<file path="src/rtl/bc_bank_scheduler.sv">
// Slot scheduler for the time-multiplexed FIR bank: sequences four band slots per accepted
// sample, gates the input handshake, strobes cascade latches and tracks priming/underrun.
module bc_bank_scheduler #(
    parameter int unsigned PRIME_FRAMES = 19,
    parameter int unsigned FCW          = 8
) (
    input  logic           clock,
    input  logic           reset,
    input  logic           enable,
    input  logic           in_valid,
    output logic           in_ready,
    output logic           load_in,
    output logic           flush,
    output logic [1:0]     slot,
    output logic [2:0]     lat_en,
    output logic           out_valid,
    output logic [FCW-1:0] frame_cnt,
    output logic           underrun
);

    typedef enum logic [1:0] {
        StIdle,
        StFlush,
        StRun,
        StWait
    } state_e;

    localparam logic [FCW-1:0] CntMax = '1;
    localparam logic [1:0]     LastSlot = 2'd3;

    state_e         state_q, state_d;
    logic [1:0]     slot_q, slot_d;
    logic [FCW-1:0] cnt_q, cnt_d;
    logic           underrun_q, underrun_d;

    logic primed;
    logic at_boundary;

    assign primed      = 32'(cnt_q) >= PRIME_FRAMES;
    // A new sample may only enter between frames: while waiting, or in the last slot.
    assign at_boundary = (state_q == StWait) || ((state_q == StRun) && (slot_q == LastSlot));

    assign in_ready  = at_boundary & enable;
    assign load_in   = in_ready & in_valid;
    assign flush     = (state_q == StFlush);
    assign out_valid = (state_q == StRun) & primed;
    assign slot      = slot_q;
    assign frame_cnt = cnt_q;
    assign underrun  = underrun_q;

    // Each cascade stage latches once per frame, only while actually running.
    always_comb begin
        lat_en = 3'b000;
        if (state_q == StRun) begin
            unique case (slot_q)
                2'd0:    lat_en = 3'b010;
                2'd1:    lat_en = 3'b001;
                2'd2:    lat_en = 3'b000;
                2'd3:    lat_en = 3'b100;
                default: lat_en = 3'b000;
            endcase
        end
    end

    always_comb begin
        state_d = state_q;
        slot_d  = slot_q;
        unique case (state_q)
            StIdle: begin
                slot_d = 2'd0;
                if (enable) begin
                    state_d = StFlush;
                end
            end
            StFlush: begin
                state_d = StWait;
                slot_d  = LastSlot;
            end
            StWait: begin
                if (load_in) begin
                    state_d = StRun;
                    slot_d  = 2'd0;
                end else if (!enable) begin
                    state_d = StIdle;
                    slot_d  = 2'd0;
                end
            end
            StRun: begin
                if (slot_q != LastSlot) begin
                    slot_d = slot_q + 2'd1;
                end else if (!enable) begin
                    state_d = StIdle;
                    slot_d  = 2'd0;
                end else if (in_valid) begin
                    slot_d = 2'd0;
                end else begin
                    state_d = StWait;
                end
            end
            default: begin
                state_d = StIdle;
                slot_d  = 2'd0;
            end
        endcase
    end

    always_comb begin
        cnt_d      = cnt_q;
        underrun_d = underrun_q;
        if (flush) begin
            cnt_d      = '0;
            underrun_d = 1'b0;
        end else begin
            if (load_in && (cnt_q != CntMax)) begin
                cnt_d = cnt_q + FCW'(1);
            end
            // Starvation only counts once the cascade has produced real output.
            if ((state_q == StRun) && (slot_q == LastSlot) && enable && !in_valid && primed) begin
                underrun_d = 1'b1;
            end
        end
    end

    always_ff @(posedge clock or negedge reset) begin
        if (!reset) begin
            state_q    <= StIdle;
            slot_q     <= 2'd0;
            cnt_q      <= '0;
            underrun_q <= 1'b0;
        end else begin
            state_q    <= state_d;
            slot_q     <= slot_d;
            cnt_q      <= cnt_d;
            underrun_q <= underrun_d;
        end
    end

endmodule

</file>
<file path="config.mk">
export PLATFORM = ihp-sg13g2
export DESIGN_NAME = bc_bank_scheduler
export DESIGN_NICKNAME = d
export VERILOG_FILES = /design/src/rtl/bc_bank_scheduler.sv
export SDC_FILE = /design/constraint.sdc
export NUM_CORES = 1
export LEC_CHECK = 0
export BUFFER_PORTS_ARGS = -buffer_cell sg13g2_buf_2
export CAP_MARGIN = 5
export CORE_AREA = 30 30 93 96
export CTS_BUF_LIST = sg13g2_buf_4 sg13g2_buf_8 sg13g2_buf_16
export DETAILED_ROUTE_END_ITERATION = 6
export DIE_AREA = 0 0 123 126
export GPL_ROUTABILITY_DRIVEN = 0
export GPL_TIMING_DRIVEN = 0
export MAX_ROUTING_LAYER = Metal4
export PLACE_DENSITY = 0.62
export REMOVE_ABC_BUFFERS = 1
export SETUP_SLACK_MARGIN = 0.2
export SYNTH_ARGS = -nofsm -noshare
export SYNTH_HDL_FRONTEND = slang
export SYNTH_SLANG_ARGS = --single-unit
</file>
<file path="constraint.sdc">
create_clock -name clock -period 2.05 [get_ports clock]
set_input_delay 0.1025 -clock clock [delete_from_list [all_inputs] [get_ports clock]]
set_output_delay 0.1025 -clock clock [all_outputs]
set_load 0.02 [all_outputs]
</file>
==> results.tsv, run 1 <==
stage	metric	value	unit
run_status	status	complete, no violations	
clock_network	hold buffers post-CTS	0	
worst_setup_path	Crit path buffers/inverters	2	
timing	Setup TNS Final	0	ps
floorplanning	Die H	126	µm
detailed_routing	number of DRC markers in iteration 0	32	
detailed_routing	Routed WL	2906	µm
power	Net Sw Frac	31.35	%
clock_network	Worst-path clk slew	50	ps
timing	Final min period	1227	ps
timing	max-fanout violation count	0	
worst_setup_path	CP required	1950	ps
timing	Worst Skew	4.000	ps
grt	vias in the first global route	671	
synth	Seq/Total Area, Yosys	47.11	%
synth	main combinational cell family by area after synthesis	simple AND/OR/NAND/NOR gates	
power	PwrDens	531.2	mW/mm²
timing	Max Transition Viols Final	0	
worst_setup_path	slowest cell delay on critical path	250	ps
final_layout	Fillers	269	
placed_design	# placed instances	106	
power	Sw Pwr	0.2662	mW
grt	Tot GR Track Use	3.700	%
placed_design	number of port buffers	21	
timing	RSZ-0062 raised after global routing	no	
synth	XOR/XNOR Fraction of Synth Area	5.369	%
grt	gr ovfl total	0	
worst_hold_path	Tightest Hold Check Type	in2reg	
detailed_routing	DRC errors left	0	
clock_network	CTS tree	done	
power	VDD IR max	4248	µV
worst_setup_path	crit-path cells	nand3_1 > nor2_2 > buf_1 > buf_2	
final_layout	# diodes	0	
power	logic gate share of total power	30.7	%
synth	dominant synthesized flop cell	dfrbpq_1	
clock_network	Max Root-Sink Buffers	2	
detailed_routing	vias after detailed routing	643	
worst_setup_path	crit path max fanout	8	
flow_run	max-cap viol count	0	
timing	final setup vio count	0	
power	sequential share of power	56.4	%
synth	largest cells by area after synthesis	dfrbpq_1, a21o_1, a21oi_1	
floorplanning	die area	0.01550	mm²
synth	post-synth top area share	47.11	%
power	P_leak	155.1	nW
grt	largest net degree at the start of global routing	9	
synth	flop and latch count out of synthesis	13	
synth	Compound-Gate Fraction of Synth Area	16.91	%
clock_network	Root Buffer	buf_4	
synth	Post-Syn Instances	83	
synth	Post-Syn Area	0.001352	mm²
worst_setup_path	Setup Crit Path Kind	reg2out	
timing	relative slew slack	88.05	%
timing	Worst Tran Pin Value	299.7	ps
final_layout	NumNets Final	115	
synth	Synth warnings	1	
clock_network	Num CTS Buffers	3	
power	clock power share	12.9	%
floorplanning	core area	0.004010	mm²
synth	Post-Syn Area per Cell	16.29	µm²
final_layout	share of layout cells above drive strength 1	26.36	%
detailed_routing	DRT antenna net count	0	
detailed_routing	Avg WL per Cell	26.42	µm
clock_network	CTS H-tree depth	1	
floorplanning	Die W	123	µm
detailed_routing	Vias per Instance	5.845	
clock_network	clock sinks	13	
floorplanning	# rows	17	
synth	Yosys cell types	25	
synth	mux cell area share after synthesis	2.685	%
floorplanning	Well Taps	0	
worst_setup_path	Data arrival, critical path	1120	ps
worst_setup_path	CP delay by family, top	simple AND/OR/NAND/NOR gates	
synth	simple-gate share of the synthesized area	24.83	%
grt	antenna violations before repair	0	
synth	most numerous cell in the Yosys netlist	dfrbpq_1	
floorplanning	initial core utilization	33.71	%
timing	Peak Freq	815.2	MHz
timing	Hold Violations, Final	0	
final_layout	area delta synth->final	18.26	%
placed_design	dpl hpwl	2361	µm
synth	synth cell count leaders	dfrbpq_1, nand2_1, a21oi_1	
detailed_routing	drt first pass iters	4	
worst_setup_path	Slowest-stage cell, CP	dfrbpq_1	
grt	global-route wire length before repair	4435	µm
worst_setup_path	CP startpoint kind	flip-flop	
timing	Final Cycle Share	59.84	%
clock_network	Clock Latency Late Sink	170	ps
floorplanning	Ports	22	
synth	post-synth top area cell	dfrbpq_1	
final_layout	Layout Cells excl Fill	110	
clock_network	Post-CTS Setup Bufs	0	
clock_network	cts repair resizes	0	
worst_setup_path	Critical Path Sink Type	primary output	
power	P_int	0.5827	mW
==> metal layers <==
layer / up-vias / track usage (%) / routed length (µm)
Metal1: 353 / - / -
Metal2: 272 / 7.350 / 1662
Metal3: 18 / 3.737 / 1184
Metal4: 0 / 0 / 58
Metal5: - / - / 0
==> through the flow <==
stage               hold WS (ps)  cell area (µm²)  power (mW)  setup WS, ps  utilization (%)
floorplan                  199.5             1337      0.6430         990.2                -
global placement           303.9             1528      0.7388         935.6            38.10
detailed placement         307.3             1550      0.7503         867.3            38.64
CTS                        153.5             1598      0.8594         823.3            39.86
global route               162.2             1598      0.8999         704.2            39.86
finish                     159.4             1598      0.8491         823.3            39.86
==> final timing paths <==
path                                         from                        to  slack (ps)  depth (start not counted)
setup / recovery           state_q[1]$_DFFE_PN0P_                   load_in         820                          4
hold / removal                             enable    state_q[0]$_DFFE_PN0P_         160                          3
setup reg to reg           state_q[1]$_DFFE_PN0P_  frame_cnt[3]$_DFFE_PN0P_         850                          5
hold reg to reg              underrun$_DFFE_PN0P_      underrun$_DFFE_PN0P_         320                          1
max in group asynchronous                   reset  frame_cnt[5]$_DFFE_PN0P_        1650                          2
min in group asynchronous                   reset       slot[1]$_DFFE_PN0P_         290                          2
==> registers in the layout, indices dropped and copies added (netlist names) <==
signal,flops
slot,2
frame_cnt,8
underrun,1
state_q,2
==> placed cells by master, fill, tap and decap left out, types with 3 or more instances in the layout <==
master / instances
buf_1: 3
nand2b_1: 3
a21o_1: 6
xnor2_1: 3
a21oi_1: 7
nand2_1: 8
buf_4: 3
nor3_1: 5
dfrbpq_1: 13
nor2_1: 4
nand3_1: 3
buf_2: 21
inv_1: 6
and2_1: 3
o21ai_1: 5
==> area by class of cell <==
type                       count  area, µm²  area share (%)
clock inverter                 1      5.443          0.3405
timing repair buffer          24      212.3           13.28
clock buffer                   3      43.55           2.724
multi-input combinational     64      673.1           42.11
inverter                       5      27.22           1.703
sequential                    13      636.9           39.84
==> power groups by stage <==
stage                     Sequential [mW]  Combinational, mW  Clock [mW]
after CTS                           0.478              0.267       0.114
final                               0.479              0.261       0.110
after global routing                0.484              0.291       0.124
after floorplan                     0.493              0.150           0
after global placement              0.480              0.259           0
after detailed placement            0.483              0.267           0
==> cell families (layout without fill, tap and decap cells) <==
group | Yosys count | after routing
xor gates and xnor gates | 5 | 5
AOI/OAI and AO/OA | 21 | 21
DFF | 13 | 13
muxes | 2 | 2
buffers and inverters | 6 | 33
and+or+nand+nor | 36 | 36
==> worst reg2reg max path: stages, from the launching register on <==
cell	delay [ps]
dfrbpq_1	250
nand3_1	220
nor2_2	140
buf_1	190
nand3_1	110
a221oi_1	150
Power figures use the tool's default switching activity.
==> run 2: changes to the inputs <==
Settings changed: ABC_AREA set to 1, PLACE_DENSITY 0.62 to 0.63.
Clock period 2.05 ns to 1.2 ns, I/O delays scaled along.
==> results.tsv, run 2 <==
stage	metric	value	unit	change
timing	Hold Violations, Final	0		unchanged
final_layout	share of layout cells above drive strength 1	33.78	%	+7.4 points
worst_setup_path	crit path max fanout	5		-3
synth	most numerous cell in the Yosys netlist	nand2_1		
detailed_routing	Avg WL per Cell	24.80	µm	-6.1%
worst_setup_path	Setup Crit Path Kind	reg2reg		
timing	Worst Skew	2.458	ps	-1.542 ps
power	P_leak	143.3	nW	-7.6%
timing	Worst Tran Pin Value	247.0	ps	-52.77 ps
detailed_routing	DRC errors left	0		unchanged
floorplanning	initial core utilization	34.30	%	+0.59 points
final_layout	commonest non-fill, non-tap cell in the layout	buf_2		
worst_setup_path	reg-to-reg slack, setup	140	ps	-710 ps
grt	vias in the first global route	834		+24%
final_layout	area delta synth->final	35.22	%	
clock_network	Max Root-Sink Buffers	2		unchanged
grt	Tot GR Track Use	4.418	%	+0.72 points
clock_network	Root Buffer	buf_4		
timing	Hold Slack	110.7	ps	-48.71 ps
synth	post-synth top area cell	dfrbpq_1		
clock_network	CTS tree	done		
timing	final setup vio count	0		unchanged
synth	flop and latch count out of synthesis	13		unchanged
synth	Post-Syn Instances	99		+19%
floorplanning	Well Taps	0		unchanged
worst_hold_path	Tightest Hold Check Type	in2reg		
worst_setup_path	Data arrival, critical path	1120	ps	about the same
final_layout	NumNets Final	153		+33%
timing	Peak Freq	942.2	MHz	
grt	antenna violations before repair	0		unchanged
timing	relative slew slack	90.15	%	+2.1 points
grt	global-route wire length before repair	5551	µm	+25%
floorplanning	# rows	17		unchanged
detailed_routing	Metal4 WL	152	µm	+160%
timing	Final Cycle Share	88.44	%	
flow_run	max-cap viol count	0		unchanged
synth	Post-Syn Area per Cell	13.89	µm²	-15%
final_layout	# diodes	0		unchanged
worst_setup_path	reg2reg end	frame_cnt[3]$_DFFE_PN0P_		
power	VDD IR max	9744	µV	+130%
power	PwrDens	814.2	mW/mm²	+53%
detailed_routing	Metal3 wire len	1738	µm	+47%
power	Sw Pwr	0.4845	mW	+82%
timing	max-fanout violation count	0		unchanged
synth	post-synth top area share	46.31	%	-0.81 points
worst_setup_path	Critical Path Sink Type	flip-flop		
timing	Max Transition Viols Final	0		unchanged
detailed_routing	vias after detailed routing	899		+40%
detailed_routing	DRT antenna net count	0		unchanged
power	P_int	1.030	mW	+77%
detailed_routing	Metal2 Wirelength	1780	µm	+7.1%
placed_design	number of port buffers	21		unchanged
clock_network	hold buffers post-CTS	0		unchanged
grt	largest net degree at the start of global routing	9		unchanged
floorplanning	Die W	123	µm	unchanged
final_layout	Largest register FFs	8		unchanged
floorplanning	die area	0.01550	mm²	unchanged
worst_setup_path	FF-to-FF path depth	7		+2
detailed_routing	Routed WL	3670	µm	+26%
power	Net Sw Frac	32.00	%	+0.64 points
worst_setup_path	CP required	1260	ps	-690 ps
detailed_routing	number of DRC markers in iteration 0	60		+88%
floorplanning	Die H	126	µm	unchanged
synth	Yosys cell types	19		-24%
power	clock power share	12.7	%	-0.2 points
detailed_routing	drt first pass iters	4		unchanged
timing	RSZ-0062 raised after global routing	yes		
timing	Final min period	1061	ps	
final_layout	Fillers	249		-7.4%
power	sequential share of power	51.0	%	-5.4 points
power	logic gate share of total power	36.3	%	+5.6 points
grt	gr ovfl total	0		unchanged
final_layout	Reg area	651.4	µm²	+2.3%
placed_design	dpl hpwl	2512	µm	+6.4%
worst_setup_path	Critical Path End	frame_cnt[3]$_DFFE_PN0P_		
final_layout	Util after Layout	46.38	%	+6.5 points
synth	Synth warnings	1		unchanged
clock_network	clock sinks	13		unchanged
clock_network	Clock Latency Late Sink	180	ps	about the same
clock_network	Worst-path clk slew	50	ps	about the same
clock_network	CTS H-tree depth	1		unchanged
worst_setup_path	CP startpoint kind	flip-flop		
synth	dominant synthesized flop cell	dfrbpq_1		
floorplanning	core area	0.004010	mm²	unchanged
final_layout	area of the multi-input gates	689.5	µm²	+2.4%
final_layout	most frequent cells in the layout	buf_2, buf_1, nand2_1		
clock_network	Num CTS Buffers	3		unchanged
synth	largest cells by area after synthesis	dfrbpq_1, nand2_1, nand4_1		
detailed_routing	Vias per Instance	6.074		+3.9%
floorplanning	Ports	22		unchanged
worst_setup_path	worst r2r src	frame_cnt[0]$_DFFE_PN0P_		
synth	Post-Syn Area	0.001375	mm²	+1.7%
worst_setup_path	CP Launch Point	frame_cnt[0]$_DFFE_PN0P_		
synth	Seq/Total Area, Yosys	46.31	%	-0.81 points
run_status	status	complete, no violations		
synth	synth cell count leaders	nand2_1, dfrbpq_1, inv_1		
[run 2: layout make-up]
class	instances	area share, %
timing repair buffer	45	21.17
multi-input combinational	73	37.07
clock inverter	1	0.2927
sequential	13	35.02
inverter	13	4.098
clock buffer	3	2.341
[run 2: metal layers]
layer	share of wire, %	track usage (%)
Metal2	49	7.469
Metal3	47	5.313
Metal4	4.1	0.1793
Metal5	0	-
[run 2: worst max-delay path: stages (launching register included)]
cell,delay (ps)
dfrbpq_2,190
nand3_1,130
nor3_2,110
nand3_1,150
nand2_2,100
buf_1,110
nand4_1,110
nand2_1,50
[run 2: how the worst min path moves through the flow]
| stage | start | to | slack (ps) | depth (start not counted) |
|---|---|---|---|---|
| 3_3_place_gp | enable | underrun$_DFFE_PN0P_ | 280 | 3 |
| 6_report | enable | underrun$_DFFE_PN0P_ | 110 | 3 |
| 2_1_floorplan | reset | frame_cnt[0]$_DFFE_PN0P_ | 160 | 0 |
| 5_1_grt | enable | underrun$_DFFE_PN0P_ | 120 | 3 |
| 3_5_place_dp | enable | underrun$_DFFE_PN0P_ | 290 | 3 |
| 4_1_cts | enable | underrun$_DFFE_PN0P_ | 110 | 3 |
[run 2: cells by family (layout without fill, tap and decap cells)]
kind of cell	count (synthesis)	count (layout)	synth area share [%]
compound gates	13	13	8.575
xor+xnor	2	2	2.111
flops	13	13	46.31
simple gates	58	58	37.86
buf+inv	13	62	5.145
[run 2: power by group through the flow]
stage / Clock, mW / Combinational [mW] / Sequential (mW)
after floorplan: 0 / 0.269 / 0.791
after global placement: 0 / 0.446 / 0.772
after detailed placement: 0 / 0.460 / 0.772
after CTS: 0.194 / 0.530 / 0.768
after global routing: 0.212 / 0.605 / 0.782
final: 0.192 / 0.550 / 0.772
[run 2: stage by stage]
step                      worst slack [ps]  area, µm²  cells  setup TNS (ps)  power (mW)
after CTS                            172.6       1818    147               0       1.492
final                                138.7       1860    148               0       1.514
after floorplan                      69.37       1375     99               0       1.061
after detailed placement            -25.70       1588    123          -30.65       1.232
after global placement               17.83       1566    120               0       1.218
after global routing                 89.03       1860    148               0       1.599
[run 2: repair_timing]
item,4_1_cts,5_1_grt
gates resized for setup,10,10
hold endpoints to repair,0,0
setup buffers,20,1
endpoints found under the setup margin,10,15
pin swaps,5,4
==> run 3: changes to the inputs <==
Settings changed: CAP_MARGIN 5 to not set, REMOVE_ABC_BUFFERS 1 to not set.
==> results.tsv, run 3 (synthesis gave the netlist of run 2 again) <==
stage	metric	value	unit	change
run_status	status	complete, no violations		
timing	Max Transition Viols Final	0		unchanged
floorplanning	Die H	126	µm	unchanged
grt	largest net degree at the start of global routing	9		unchanged
worst_setup_path	reg-to-reg slack, setup	180	ps	+40 ps
timing	Worst Skew	3.613	ps	+1.155 ps
clock_network	Worst-path clk slew	50	ps	about the same
final_layout	Fillers	256		+2.8%
worst_hold_path	HP Start	enable		
placed_design	number of port buffers	21		unchanged
worst_setup_path	cell mode on critical path	buf_2		
worst_setup_path	CP required	1140	ps	-120 ps
detailed_routing	DRT antenna net count	0		unchanged
worst_setup_path	Slowest-stage cell, CP	dfrbpq_2		
final_layout	commonest non-fill, non-tap cell in the layout	buf_2		
worst_setup_path	Setup Crit Path Kind	reg2out		
final_layout	Largest register FFs	8		unchanged
worst_setup_path	crit-path cells	buf_2 > nand2_1 > nand2b_1 > o21ai_1 > a21oi_2 > buf_2		
floorplanning	Ports	22		unchanged
detailed_routing	Avg WL per Cell	23.34	µm	-5.9%
detailed_routing	DRC errors left	0		unchanged
clock_network	Root Buffer	buf_4		
timing	Final Cycle Share	85.59	%	-2.9 points
floorplanning	Die W	123	µm	unchanged
final_layout	most frequent cells in the layout	buf_2, buf_1, nand2_1		
detailed_routing	number of DRC markers in iteration 0	48		-20%
timing	relative slew slack	90.47	%	+0.32 points
timing	Worst Tran Pin Value	239.0	ps	-7.973 ps
clock_network	Num CTS Buffers	3		unchanged
floorplanning	core area	0.004010	mm²	unchanged
clock_network	Max Root-Sink Buffers	2		unchanged
final_layout	area delta synth->final	36.68	%	
power	P_leak	140.1	nW	-2.3%
floorplanning	initial core utilization	34.30	%	unchanged
worst_setup_path	crit path max fanout	3		-2
detailed_routing	drt first pass iters	4		unchanged
detailed_routing	vias after detailed routing	840		-6.6%
power	PwrDens	818.8	mW/mm²	+0.57%
timing	max-fanout violation count	0		unchanged
grt	antenna violations before repair	0		unchanged
worst_setup_path	Critical Path Sink Type	primary output		
worst_setup_path	slowest cell delay on critical path	200	ps	about the same
floorplanning	die area	0.01550	mm²	unchanged
timing	RSZ-0062 raised after global routing	yes		
final_layout	# diodes	0		unchanged
final_layout	NumNets Final	153		unchanged
grt	global-route wire length before repair	5313	µm	-4.3%
flow_run	max-cap viol count	0		unchanged
power	VDD IR max	10220	µV	+4.8%
grt	gr ovfl total	0		unchanged
synth	Net Count, Synth	103		
grt	vias in the first global route	848		+1.7%
worst_setup_path	FF-to-FF path depth	7		unchanged
detailed_routing	Metal2 Wirelength	1672	µm	-6.1%
detailed_routing	Routed WL	3454	µm	-5.9%
final_layout	Layout Cells excl Fill	148		unchanged
clock_network	CTS H-tree depth	1		unchanged
worst_setup_path	Data arrival, critical path	970	ps	-150 ps
worst_setup_path	Critical Path End	out_valid		
floorplanning	Well Taps	0		unchanged
timing	Hold Slack	102.9	ps	-7.830 ps
floorplanning	# rows	17		unchanged
detailed_routing	Metal4 WL	92	µm	-39%
timing	final setup vio count	0		unchanged
grt	Tot GR Track Use	4.194	%	-0.22 points
worst_setup_path	reg2reg end	frame_cnt[3]$_DFFE_PN0P_		
timing	Final min period	1027	ps	-34.29 ps
clock_network	hold buffers post-CTS	0		unchanged
placed_design	# placed instances	123		unchanged
worst_setup_path	worst r2r src	frame_cnt[0]$_DFFE_PN0P_		
clock_network	clock sinks	13		unchanged
clock_network	Clock Latency Late Sink	180	ps	about the same
placed_design	dpl hpwl	2518	µm	+0.26%
worst_setup_path	CP Launch Point	frame_cnt[0]$_DFFE_PN0P_		
detailed_routing	Vias per Instance	5.676		-6.6%
clock_network	CTS tree	done		
final_layout	share of layout cells above drive strength 1	34.46	%	+0.68 points
timing	Hold Violations, Final	0		unchanged
worst_hold_path	Tightest Hold Check Type	in2reg		
worst_setup_path	CP startpoint kind	flip-flop		
timing	Peak Freq	973.7	MHz	+3.3%
detailed_routing	Metal3 wire len	1689	µm	-2.8%
detailed_routing	highest metal used	Metal4		
## run 3: cell types whose count changed in the layout (fill, tap and decap cells not counted)
cell     previous run  this run
nand2_2             4         7
nor2_1              8         9
inv_2               3         2
buf_2              24        23
nor2_2              2         1
buf_8               1         2
nand2_1            17        14
inv_1              11        12
## run 3: final cells by class
cell class                 count  area [µm²]  share of cell area, %
sequential                    13       651.4                  34.65
multi-input combinational     73       696.7                  37.07
clock inverter                 1       5.443                 0.2896
clock buffer                   3       43.55                  2.317
inverter                      13       74.39                  3.958
timing repair buffer          45       408.2                  21.72
## run 3: stage by stage
step                      total power [mW]  TNS [ps]  worst slack (ps)  utilization (%)  area [µm²]
after CTS                            1.504         0             193.3            44.98        1804
after global routing                 1.622         0             103.0            46.88        1880
final                                1.539         0             173.0            46.88        1880
after detailed placement             1.254    -18.88            -14.25            40.00        1604
after global placement               1.237         0             40.04            39.46        1582
after floorplan                      1.079         0             143.7                -        1392
## run 3: timing repair
action / 4_1_cts / 5_1_grt
pin swaps: 4 / 6
cloned: 0 / 0
endpoints found under the setup margin: 9 / 15
gates resized for setup: 4 / 10
setup buffers: 16 / 5
## run 3: worst min path at each step
| stage | end | slack, ps | cells past startpoint |
|---|---|---|---|
| after global routing | underrun$_DFFE_PN0P_ | 110 | 3 |
| after floorplan | frame_cnt[3]$_DFFE_PN0P_ | 160 | 0 |
| after detailed placement | state_q[1]$_DFFE_PN0P_ | 290 | 3 |
| after CTS | underrun$_DFFE_PN0P_ | 100 | 3 |
| final | underrun$_DFFE_PN0P_ | 100 | 3 |
| after global placement | underrun$_DFFE_PN0P_ | 290 | 3 |
## run 3: worst max-delay path: cells and delay by family, from the launching register on
| family | cells | cell delay, ps |
|---|---|---|
| compound gates | 2 | 260 |
| buf+inv | 2 | 200 |
| flops | 1 | 200 |
| simple gates | 2 | 130 |
## run 3: routing by layer
| layer | GRT usage (%) | vias to the layer above |
|---|---|---|
| Metal1 | - | 443 |
| Metal2 | 6.902 | 380 |
| Metal3 | 5.313 | 17 |
| Metal4 | 0 | 0 |
| Metal5 | - | - |
## run 3: power by group
| group | internal, mW | switching, mW | total (mW) |
|---|---|---|---|
| Sequential | 0.726 | 0.0521 | 0.778 |
| Combinational | 0.229 | 0.343 | 0.572 |
| Clock | 0.0948 | 0.0939 | 0.189 |
